[config.mk]
export PLATFORM = asap7
export DESIGN_NAME = vg_mux_pipe
export DESIGN_NICKNAME = d
export VERILOG_FILES = /design/src/rtl/vg_mux_pipe.sv
export SDC_FILE = /design/constraint.sdc
export NUM_CORES = 1
export LEC_CHECK = 0
export ABC_AREA = 1
export BUFFER_PORTS_ARGS = -buffer_cell BUFx2_ASAP7_75t_R
export CAP_MARGIN = 20
export CORE_AREA = 1 1 42.9 43.1
export CORNER = TC
export CTS_CLUSTER_SIZE = 12
export DETAILED_ROUTE_END_ITERATION = 8
export DIE_AREA = 0 0 43.9 44.1
export PLACE_DENSITY = 0.51
export SLEW_MARGIN = 0
export SYNTH_ARGS = -nofsm -noshare
export SYNTH_HDL_FRONTEND = slang
export SYNTH_SLANG_ARGS = --single-unit
[constraint.sdc]
# times in ps, capacitances in fF
create_clock -name clk -period 199 [get_ports clk]
set_input_delay 9.95 -clock clk [delete_from_list [all_inputs] [get_ports clk]]
set_output_delay 9.95 -clock clk [all_outputs]
set_load 3 [all_outputs]
[src/rtl/vg_mux_pipe.sv]
// Dual-sided vector mux followed by a PIPE_DEPTH-stage stallable register pipeline.
// Optional build macro VG_MUX_PIPE_GATE_INVALID_EN zeroes data of INVALID tokens at stage-1 load.
module vg_mux_pipe #(
  parameter int unsigned DATA_WID   = 16,
  parameter int unsigned MUX_NUM    = 8,
  parameter int unsigned NUM_IN     = 4,
  parameter int unsigned PIPE_DEPTH = 2,
  parameter int unsigned SEL_WID    = $clog2(NUM_IN)
) (
  input  logic                                    clk,
  input  logic                                    reset,
  input  logic [NUM_IN-1:0][MUX_NUM-1:0][DATA_WID-1:0] A,
  input  logic [NUM_IN-1:0][MUX_NUM-1:0][DATA_WID-1:0] B,
  input  logic [SEL_WID-1:0]                      sel_A,
  input  logic [SEL_WID-1:0]                      sel_B,
  input  logic                                    stall,
  input  logic [1:0]                              status_in,
  output logic [1:0]                              status_out,
  output logic [MUX_NUM-1:0][DATA_WID-1:0]        OUT_A,
  output logic [MUX_NUM-1:0][DATA_WID-1:0]        OUT_B
);

  localparam logic [1:0] StInvalid = 2'd0;

  logic [MUX_NUM-1:0][DATA_WID-1:0] sel_a;
  logic [MUX_NUM-1:0][DATA_WID-1:0] sel_b;

  logic [PIPE_DEPTH-1:0][MUX_NUM-1:0][DATA_WID-1:0] data_a_q;
  logic [PIPE_DEPTH-1:0][MUX_NUM-1:0][DATA_WID-1:0] data_b_q;
  logic [PIPE_DEPTH-1:0][1:0]                       status_q;

  // Stage 0: each side independently falls back to zero lanes on an out-of-range select.
  always_comb begin
    sel_a = '0;
    sel_b = '0;
    if (int'(sel_A) < int'(NUM_IN)) sel_a = A[sel_A];
    if (int'(sel_B) < int'(NUM_IN)) sel_b = B[sel_B];
`ifdef VG_MUX_PIPE_GATE_INVALID_EN
    if (status_in == StInvalid) begin
      sel_a = '0;
      sel_b = '0;
    end
`endif
  end

  always_ff @(posedge clk) begin
    if (reset) begin
      data_a_q <= '0;
      data_b_q <= '0;
      for (int i = 0; i < int'(PIPE_DEPTH); i++) status_q[i] <= StInvalid;
    end else if (!stall) begin
      data_a_q[0] <= sel_a;
      data_b_q[0] <= sel_b;
      status_q[0] <= status_in;
      for (int i = 1; i < int'(PIPE_DEPTH); i++) begin
        data_a_q[i] <= data_a_q[i-1];
        data_b_q[i] <= data_b_q[i-1];
        status_q[i] <= status_q[i-1];
      end
    end
  end

  assign OUT_A      = data_a_q[PIPE_DEPTH-1];
  assign OUT_B      = data_b_q[PIPE_DEPTH-1];
  assign status_out = status_q[PIPE_DEPTH-1];

endmodule

==> results of run 1 <==
==> cell type report <==
| type | count | area (um2) | area share (%) |
|---|---|---|---|
| Sequential cell | 516 | 150 | 18.3 |
| Tap cell | 388 | 11.3 | 1.37 |
| Clock inverter | 2 | 0.292 | 0.0354 |
| Inverter | 776 | 35.1 | 4.26 |
| Clock buffer | 49 | 15.0 | 1.82 |
| Multi-Input combinational cell | 2824 | 281 | 34.1 |
| Timing Repair Buffer | 4219 | 331 | 40.2 |
==> worst reg2reg max path, stage delays in order, from the launching register on <==
cell and delay (ps):
DFFHQNx1 48, INVx1 23, OA21x2 27, INVx1 9
AOI21x1 12, BUFx2 20
==> cells in the mapped netlist <==
cell type | number | area [um2]
OA21x2 | 776 | 79.2
INVx1 | 772 | 33.8
NOR2x1 | 768 | 67.2
DFFHQNx1 | 516 | 150
AOI21x1 | 512 | 59.7
NAND2x1 | 512 | 44.8
BUFx2 | 380 | 27.7
OAI21x1 | 256 | 29.9
BUFx3 | 126 | 11.0
BUFx6f | 41 | 5.98
BUFx12f | 31 | 8.14
BUFx4f | 16 | 1.87
BUFx5 | 5 | 0.583
INVx8 | 2 | 0.292
BUFx4 | 1 | 0.102
BUFx8 | 1 | 0.175
INVx2 | 1 | 0.0583
INVx4 | 1 | 0.0875
==> logic make-up after synthesis <==
| logic type | synth area share (%) |
|---|---|
| compound gates | 32.4 |
| buf+inv | 17.2 |
| flops | 28.9 |
| simple gates | 21.5 |
==> power groups by stage <==
stage	combinational, W	sequential (W)	clock (W)
finish	0.00377	0.00340	0.00282
global route	0.00394	0.00340	0.00297
CTS	0.00319	0.00340	0.00286
detailed placement	0.00255	0.00347	0
global placement	0.00254	0.00347	0
floorplan	0.00187	0.00347	0
==> final timing paths <==
kind	startpoint	slack, ps	endpoint
worst max-delay path	OUT_B[68]	-12	OUT_B[68]
worst min-delay path	A[432]	3	data_a_q[48]
worst max register to register	data_b_q[64]	51	data_b_q[64]
worst min register to register	OUT_A[25]	67	OUT_A[25]
==> flip-flops by register name, summed over array words and instances, names as in the netlist <==
register and cells:
data_a_q 128, status_q 2, OUT_A 128, data_b_q 128, status_out 2, OUT_B 128
==> metrics by stage <==
stage | hold slack, ps | utilization (%) | setup slack (ps) | instance area (um2) | std cells
after global routing | 0.421 | 47.0 | -26.6 | 824 | 8774
final | 2.82 | 47.0 | -11.6 | 824 | 8774
after detailed placement | 52.2 | 34.3 | -22.9 | 601 | 6017
after CTS | -55.6 | 41.4 | -29.5 | 726 | 7454
after floorplan | 35.1 | - | 41.4 | 521 | 4717
after global placement | 51.9 | 34.3 | -21.7 | 601 | 6017
==> routing by layer <==
layer	GRT usage [%]	vias up	part of all wire (%)
M3	21.2	3047	47
M1	-	21700	-
M6	0	0	0
M2	23.3	27100	36
M4	5.70	633	12
M7	0	-	0
M5	3.40	0	5.1
==> what timing repair did <==
action | in CTS | in global routing
hold buffers | 1244 | 1234
setup endpoints to repair | 258 | 258
pin swaps | 0 | 0
setup buffers | 142 | 86
endpoints found under the hold margin | 425 | 324
gates resized for setup | 335 | 19
==> impl_metrics.tcl, run 1 <==
set metrics [dict create \
    crit_arrival_ps 201 \
    clockPowerShare_pct 28.2 \
    powerDensity_nw_per_um2 12100 \
    clk_pin_slew_ps 12 \
    diodes 0 \
    dp_hpwl_um 14400 \
    drt_pass1_iterations 5 \
    power.leakage_nw 747 \
    min_path_type "in -> reg" \
    critPathCaptureType "primary output" \
    worst_slew_pin_slew_ps 137 \
    cts_tree "done" \
    wirelength_m2_um 6940 \
    power_frac_comb_pct 37.8 \
    dr_wl_m3_um 8960 \
    max-clock-path-buffers 3 \
    max_cap_violations 0 \
    required_ps 189 \
    rr_worst_depth 5 \
    synth_seq_cells 516 \
    synth_area_um2 521 \
    nNetsFinal 9418 \
    gp_congestion 0.598 \
    synth_cell_type_count 18 \
    finClkSkew_ps 11.6 \
    area_delta_synth_final_pct 58.1 \
    startpoint_type "flip-flop" \
    relSlewSlack_pct 57.2 \
    rsz0062_at_grt "yes" \
    min_period_ps 211 \
    syn_avg_cell_area_um2 0.110 \
    die_x_um 43.9 \
    cp_max_fo 2 \
    final_common_cell "BUFx2" \
    hold_viol 0 \
    wl_m4_um 2250 \
    nFillCells 9076 \
    syn_inst 4717 \
    grt_overflow 0 \
    pwr-share-seq_pct 34.0 \
    vias 52400 \
    drive_gt1_share_pct 60.7 \
    wl_per_cell_um 2.18 \
    path_class "reg -> out" \
    p_sw_w 0.00299 \
    outcome "finished with violations" \
    clock_latency_ps 110 \
    dieArea_um2 1940 \
    totalPowerFinal_w 0.00998 \
    setup_tns_ps -486 \
    grt_pass1_wl_um 26200 \
    violations "setup timing" \
    grt_usage_pct 10.9 \
    drcViolationCount 0 \
    cts_sinks 516 \
    ir_drop_mv 7.28 \
    port_buffers 1290 \
    setup_viol 186 \
    core_um2 1750 \
    numCtsBuffers 48 \
    vias_per_cell 5.97 \
    start_util_pct 29.7 \
    min_path_cells 8 \
    root_buffer "BUFx8" \
    slew_violations 0 \
    grt_max_degree 69 \
    final_cell_mix "BUFx2 (3505), OA21x2 (776), NOR2x1 (768), INVx1 (730), BUFx3 (541)" \
    io_pins 1291 \
    die_h_um 44.1 \
    path_delay_family "flip-flops" \
    drtIter0Drc 546 \
    drt-total-wl_um 19100 \
    max_clock_freq_ghz 4.75 \
    syn_nets 5750 \
    yosysWarnings 1 \
    period_share_pct 106 \
    critPathBufInv 2 \
    drtAntennaViolNets 0 \
    p_sw_share_pct 29.9 \
    fin_ws_ps -11.6 \
    crit_chain "INVx2 > BUFx6f" \
    ys_seq_area_share_pct 28.9 \
    grt_pass1_vias 44000 \
    cts_max_level 2 \
    placementRows 155 \
    cp.depth 2 \
    critical_path.max_stage_delay_ps 51 \
    cpMaxStageDelayCell "DFFHQNx1" \
    p_int_w 0.00699 \
]
Note: power is estimated with default switching activity, not from simulation.
==> run 2, diff against run 1 <==
- RECOVER_POWER: unset -> 25
==> impl_metrics.tcl, run 2 (synthesized netlist as in run 1, its figures left out) <==
set metrics [dict create \
    cpMaxStageDelayCell "BUFx2" \
    crit_chain "BUFx2 > BUFx2 > BUFx2 > BUFx2 > BUFx2 > BUFx2 > OA21x2 > BUFx2 > OA21x2 > BUFx2" \
    vias_per_cell 5.97 \
    core_um2 1750 \
    wirelength_m2_um 6930 \
    critPathCaptureType "flip-flop" \
    clockPowerShare_pct 28.3 \
    area_delta_synth_final_pct 57.9 \
    drtAntennaViolNets 0 \
    gp_congestion 0.598 \
    final_cell_mix "BUFx2 (3521), OA21x2 (776), NOR2x1 (768), INVx1 (731), BUFx3 (538)" \
    crit_arrival_ps 306 \
    finClkSkew_ps 11.6 \
    drive_gt1_share_pct 60.7 \
    p_sw_w 0.00299 \
    io_pins 1291 \
    p_int_w 0.00698 \
    hold_start "A[432]" \
    nNetsFinal 9418 \
    cp_max_fo 20 \
    crit_top_cell "BUFx2" \
    grt_pass1_vias 44000 \
    nFillCells 9094 \
    relSlewSlack_pct 46.4 \
    totalPowerFinal_w 0.00997 \
    hold_viol 0 \
    violations "setup timing" \
    dp_hpwl_um 14400 \
    fin_area_um2 823 \
    path_class "in -> reg" \
    p_sw_share_pct 30.0 \
    outcome "finished with violations" \
    start_util_pct 29.7 \
    clock_latency_ps 110 \
    grt_overflow 0 \
    dieArea_um2 1940 \
    min_path_type "in -> reg" \
    max-clock-path-buffers 3 \
    path_delay_family "buffers and inverters" \
    cts_max_level 2 \
    powerDensity_nw_per_um2 12100 \
    slew_violations 0 \
    worst_slew_pin_slew_ps 172 \
    die_x_um 43.9 \
    grt_pass1_wl_um 26200 \
    period_share_pct 112 \
    drcViolationCount 0 \
    power.leakage_nw 745 \
    root_buffer "BUFx8" \
    critical_path.max_stage_delay_ps 58 \
    startpoint_type "primary input" \
    pwr-share-seq_pct 34.1 \
    vias 52400 \
    setup_viol 322 \
    placementRows 155 \
    ir_drop_mv 7.16 \
    diodes 0 \
    drt-total-wl_um 19100 \
    setup_tns_ps -1537 \
    max_clock_freq_ghz 4.51 \
    wl_per_cell_um 2.18 \
    critPathBufInv 8 \
    rsz0062_at_grt "yes" \
    fin_ws_ps -22.9 \
    port_buffers 1290 \
    cts_tree "done" \
    dr_wl_m3_um 8960 \
    grt_usage_pct 10.9 \
    grt_max_degree 69 \
    required_ps 283 \
    die_h_um 44.1 \
    final_common_cell "BUFx2" \
    max_cap_violations 0 \
    clk_pin_slew_ps 12 \
    drt_pass1_iterations 5 \
    power_frac_comb_pct 37.7 \
    min_period_ps 222 \
    placed_area_um2 601 \
    drtIter0Drc 563 \
    r2r-start "data_a_q[11]" \
    cts_sinks 516 \
    numCtsBuffers 48 \
    startpoint "stall" \
    wl_m4_um 2270 \
]
run 2: worst register-to-register path, delay by kind of cell, from the launching register on:
family          cells  stage delay, ps
compound gates      2              38
flops               1              49
buf+inv             3              55
run 2: area by class of cell:
class	count	area, um2	share of cell area (%)
well taps	388	11.3	1.38
clock inverters	2	0.292	0.0354
flip-flops and latches	516	150	18.3
clock buffers	49	15.0	1.82
repair buffers	4219	330	40.1
inverters	776	35.1	4.27
multi-input cells	2824	281	34.1
run 2: per-layer routing:
layer  global-route usage [%]  vias up  part of all wire (%)
M7                          0        -                     0
M6                          0        0                     0
M5                       3.40        0                   5.1
M4                       5.70      637                    12
M3                       21.2     3048                    47
M2                       23.3    27100                    36
M1                          -    21700                     -
run 2: worst paths after layout:
path,endpoint,slack [ps],depth (start not counted)
max,status_q[0],-23,10
min,data_a_q[48],2,8
max reg2reg,data_a_q[11],47,5
min reg2reg,OUT_A[25],67,2
run 2: power groups by stage:
| stage | combinational [W] | clock, W | sequential, W |
|---|---|---|---|
| after CTS | 0.00319 | 0.00286 | 0.00340 |
| final | 0.00376 | 0.00282 | 0.00340 |
| after global placement | 0.00254 | 0 | 0.00347 |
| after floorplan | 0.00187 | 0 | 0.00347 |
| after detailed placement | 0.00255 | 0 | 0.00347 |
| after global routing | 0.00393 | 0.00297 | 0.00340 |
run 2: repair_timing:
action,4_1_cts,5_1_grt
gates resized for setup,335,19
endpoints found under the setup margin,258,258
hold buffers,1244,1234
endpoints found under the hold margin,425,324
setup buffers,142,86
run 2: stage by stage:
stage / std cells / utilization, % / setup WS [ps] / hold WS [ps]
2_1_floorplan: 4717 / - / 41.4 / 35.1
3_3_place_gp: 6017 / 34.3 / -21.7 / 51.9
3_5_place_dp: 6017 / 34.3 / -22.9 / 52.2
4_1_cts: 7454 / 41.4 / -29.5 / -55.6
5_1_grt: 8774 / 47.0 / -26.6 / 0.421
6_report: 8774 / 47.0 / -22.9 / 2.48
==> run 3, diff against run 2 <==
- ABC_AREA: 1 -> unset
- CORE_AREA: 1 1 42.9 43.1 -> 1 1 43.6 43.8
- DIE_AREA: 0 0 43.9 44.1 -> 0 0 44.6 44.8
- GPL_ROUTABILITY_DRIVEN: unset -> 0
- PLACE_DENSITY: 0.51 -> 0.44
==> impl_metrics.tcl, run 3 <==
set metrics [dict create \
    grt_overflow 0 \
    vias 43700 \
    dp.cells 4912 \
    fin_cells 6850 \
    hold_viol 0 \
    grt_pass1_vias 38600 \
    synth_common_cells "INVx1 (518), DFFHQNx1 (516), AND2x2 (512), AO21x1 (512), BUFx2 (454)" \
    crit_chain "BUFx2 > BUFx2 > INVx11 > BUFx2 > BUFx2 > AND3x1 > AO221x1 > BUFx2" \
    startpoint_type "primary input" \
    nNetsFinal 7485 \
    path_class "in -> reg" \
    final_cell_mix "BUFx2 (2661), BUFx3 (554), DFFHQNx1 (515), AND2x2 (512), AO21x1 (512)" \
    syn_nets 4698 \
    drt_pass1_iterations 5 \
    setup_viol 130 \
    fin_ws_ps -23.9 \
    max-clock-path-buffers 3 \
    critical_path.max_stage_delay_ps 77 \
    max_clock_freq_ghz 4.49 \
    p_sw_w 0.00240 \
    core_um2 1820 \
    numCtsBuffers 49 \
    powerDensity_nw_per_um2 14600 \
    wl_per_cell_um 2.54 \
    clockPowerShare_pct 37.2 \
    port_buffers 1290 \
    clock_latency_ps 95 \
    die_x_um 44.6 \
    placed_area_um2 503 \
    synthAdderAreaFrac_pct 0 \
    dp_hpwl_um 13300 \
    drtAntennaViolNets 0 \
    io_pins 1291 \
    drt-total-wl_um 17400 \
    pwr-share-seq_pct 35.2 \
    violations "setup timing" \
    die_h_um 44.8 \
    yosysWarnings 1 \
    cts_sinks 516 \
    drtIter0Drc 1232 \
    dr_wl_m3_um 8070 \
    grt_max_degree 56 \
    cts_max_level 2 \
    area_delta_synth_final_pct 57.3 \
    synthMostInstantiatedCell "INVx1" \
    vias_per_cell 6.38 \
    root_buffer "BUFx16f" \
    drive_gt1_share_pct 67.6 \
    max_cap_violations 0 \
    finClkSkew_ps 10.5 \
    wirelength_m2_um 6350 \
    async_flop_share_pct 0 \
    power.leakage_nw 647 \
    period_share_pct 112 \
    cts_tree "done" \
    crit_arrival_ps 293 \
    synth_comb_area_leader "compound AO/OA/AOI/OAI gates" \
    synth_cell_type_count 17 \
    cpMaxStageDelayCell "BUFx2" \
    placementRows 158 \
    clk_pin_slew_ps 12 \
    synth_simple_gate_area_share_pct 21.3 \
    synth_seq_cells 516 \
    required_ps 269 \
    synth_area_um2 425 \
    syn_avg_cell_area_um2 0.116 \
    cp_max_fo 46 \
    fin_area_um2 669 \
    synth_compound_area_share_pct 27.1 \
    syn_inst 3665 \
    relSlewSlack_pct 49.4 \
    min_period_ps 223 \
    synth_area_leaders "DFFHQNx1 (35%), AND2x2 (11%), AO21x1 (11%)" \
    min_path_type "in -> reg" \
    yosysTopAreaCellShare_pct 35.4 \
    power_frac_comb_pct 27.6 \
    grt_pass1_wl_um 24000 \
    diodes 0 \
    rsz0062_at_grt "yes" \
    slew_violations 0 \
    critPathCaptureType "flip-flop" \
    synth_xor_area_share_pct 0 \
    yosysTopAreaCell "DFFHQNx1" \
    ys_seq_area_share_pct 35.4 \
    totalPowerFinal_w 0.00977 \
    p_int_w 0.00737 \
    ir_drop_mv 8.95 \
    grt_usage_pct 9.82 \
    worst_slew_pin_slew_ps 162 \
    ys.flop_type "DFFHQNx1" \
    outcome "finished with violations" \
    setup_tns_ps -1163 \
    crit_top_cell "BUFx2" \
    wl_m4_um 2050 \
    p_sw_share_pct 24.5 \
    final_common_cell "BUFx2" \
    start_util_pct 23.4 \
    drcViolationCount 0 \
    dieArea_um2 2000 \
]
run 3: cell types whose count changed after synthesis, moves of 252 or more:
cell and change:
AND2x2 +512, AND3x1 +256, AO21x1 +512, AOI21x1 -512, INVx1 -254, NAND2x1 -252
NOR2x1 -768, OA211x2 +260, OA21x2 -776, OAI21x1 -256
run 3: cell families after synthesis:
group	Yosys count
and+or+nand+nor	1032
DFF	516
AOI/OAI and AO/OA	1028
buffers and inverters	1089
run 3: per-stage QoR:
stage          utilization (%)  hold WS, ps  setup WS, ps
3_3_place_gp              27.7         46.2         -30.9
3_5_place_dp              27.7         46.2         -29.8
5_1_grt                   36.9       -0.386         -30.9
6_report                  36.9         5.51         -23.9
2_1_floorplan                -         29.1          38.5
4_1_cts                   34.4        -40.5         -38.3
run 3: path summary, 6_finish.rpt:
kind | startpoint | end | slack, ps | depth (start not counted)
max reg2reg | data_a_q[115] | data_a_q[115] | 34 | 5
min | B[378] | data_b_q[122] | 6 | 5
min reg2reg | data_a_q[71] | OUT_A[71] | 67 | 2
max | reset | data_a_q[31] | -24 | 8
run 3: layout make-up:
| class | instances | area [um2] |
|---|---|---|
| sequential | 516 | 150 |
| timing repair buffer | 3305 | 256 |
| clock inverter | 3 | 0.437 |
| fill | 9109 | 1150 |
| multi-input combinational | 2060 | 206 |
| clock buffer | 50 | 21.0 |
| inverter | 520 | 23.4 |
| tap | 396 | 11.5 |
run 3: routing by layer:
layer / share of wire [%] / up-vias / track usage [%]
M1: - / 17500 / -
M2: 37 / 22300 / 20.6
M3: 46 / 3112 / 19.4
M4: 12 / 707 / 4.97
M5: 5.1 / 8 / 3.12
M6: 0.052 / 0 / 0
M7: 0 / - / 0
run 3: worst max-delay path, delay by kind of cell:
kind / cells / cell delay (ps)
buffers and inverters: 6 / 190
and+or+nand+nor: 1 / 40
AOI/OAI and AO/OA: 1 / 21
run 3: what timing repair did:
| action | CTS | global route |
|---|---|---|
| resized for setup | 297 | 8 |
| pin swaps | 0 | 1 |
| cloned | 0 | 0 |
| endpoints found under the setup margin | 258 | 269 |
| hold buffers | 1042 | 559 |
| setup buffers | 224 | 61 |
| endpoints found under the hold margin | 267 | 257 |
run 3: power groups by stage:
| stage | combinational [W] | sequential (W) | clock [W] |
|---|---|---|---|
| 2_1_floorplan | 0.00129 | 0.00352 | 0 |
| 3_3_place_gp | 0.00188 | 0.00354 | 0 |
| 3_5_place_dp | 0.00187 | 0.00354 | 0 |
| 4_1_cts | 0.00247 | 0.00344 | 0.00369 |
| 5_1_grt | 0.00282 | 0.00345 | 0.00380 |
| 6_report | 0.00270 | 0.00344 | 0.00363 |
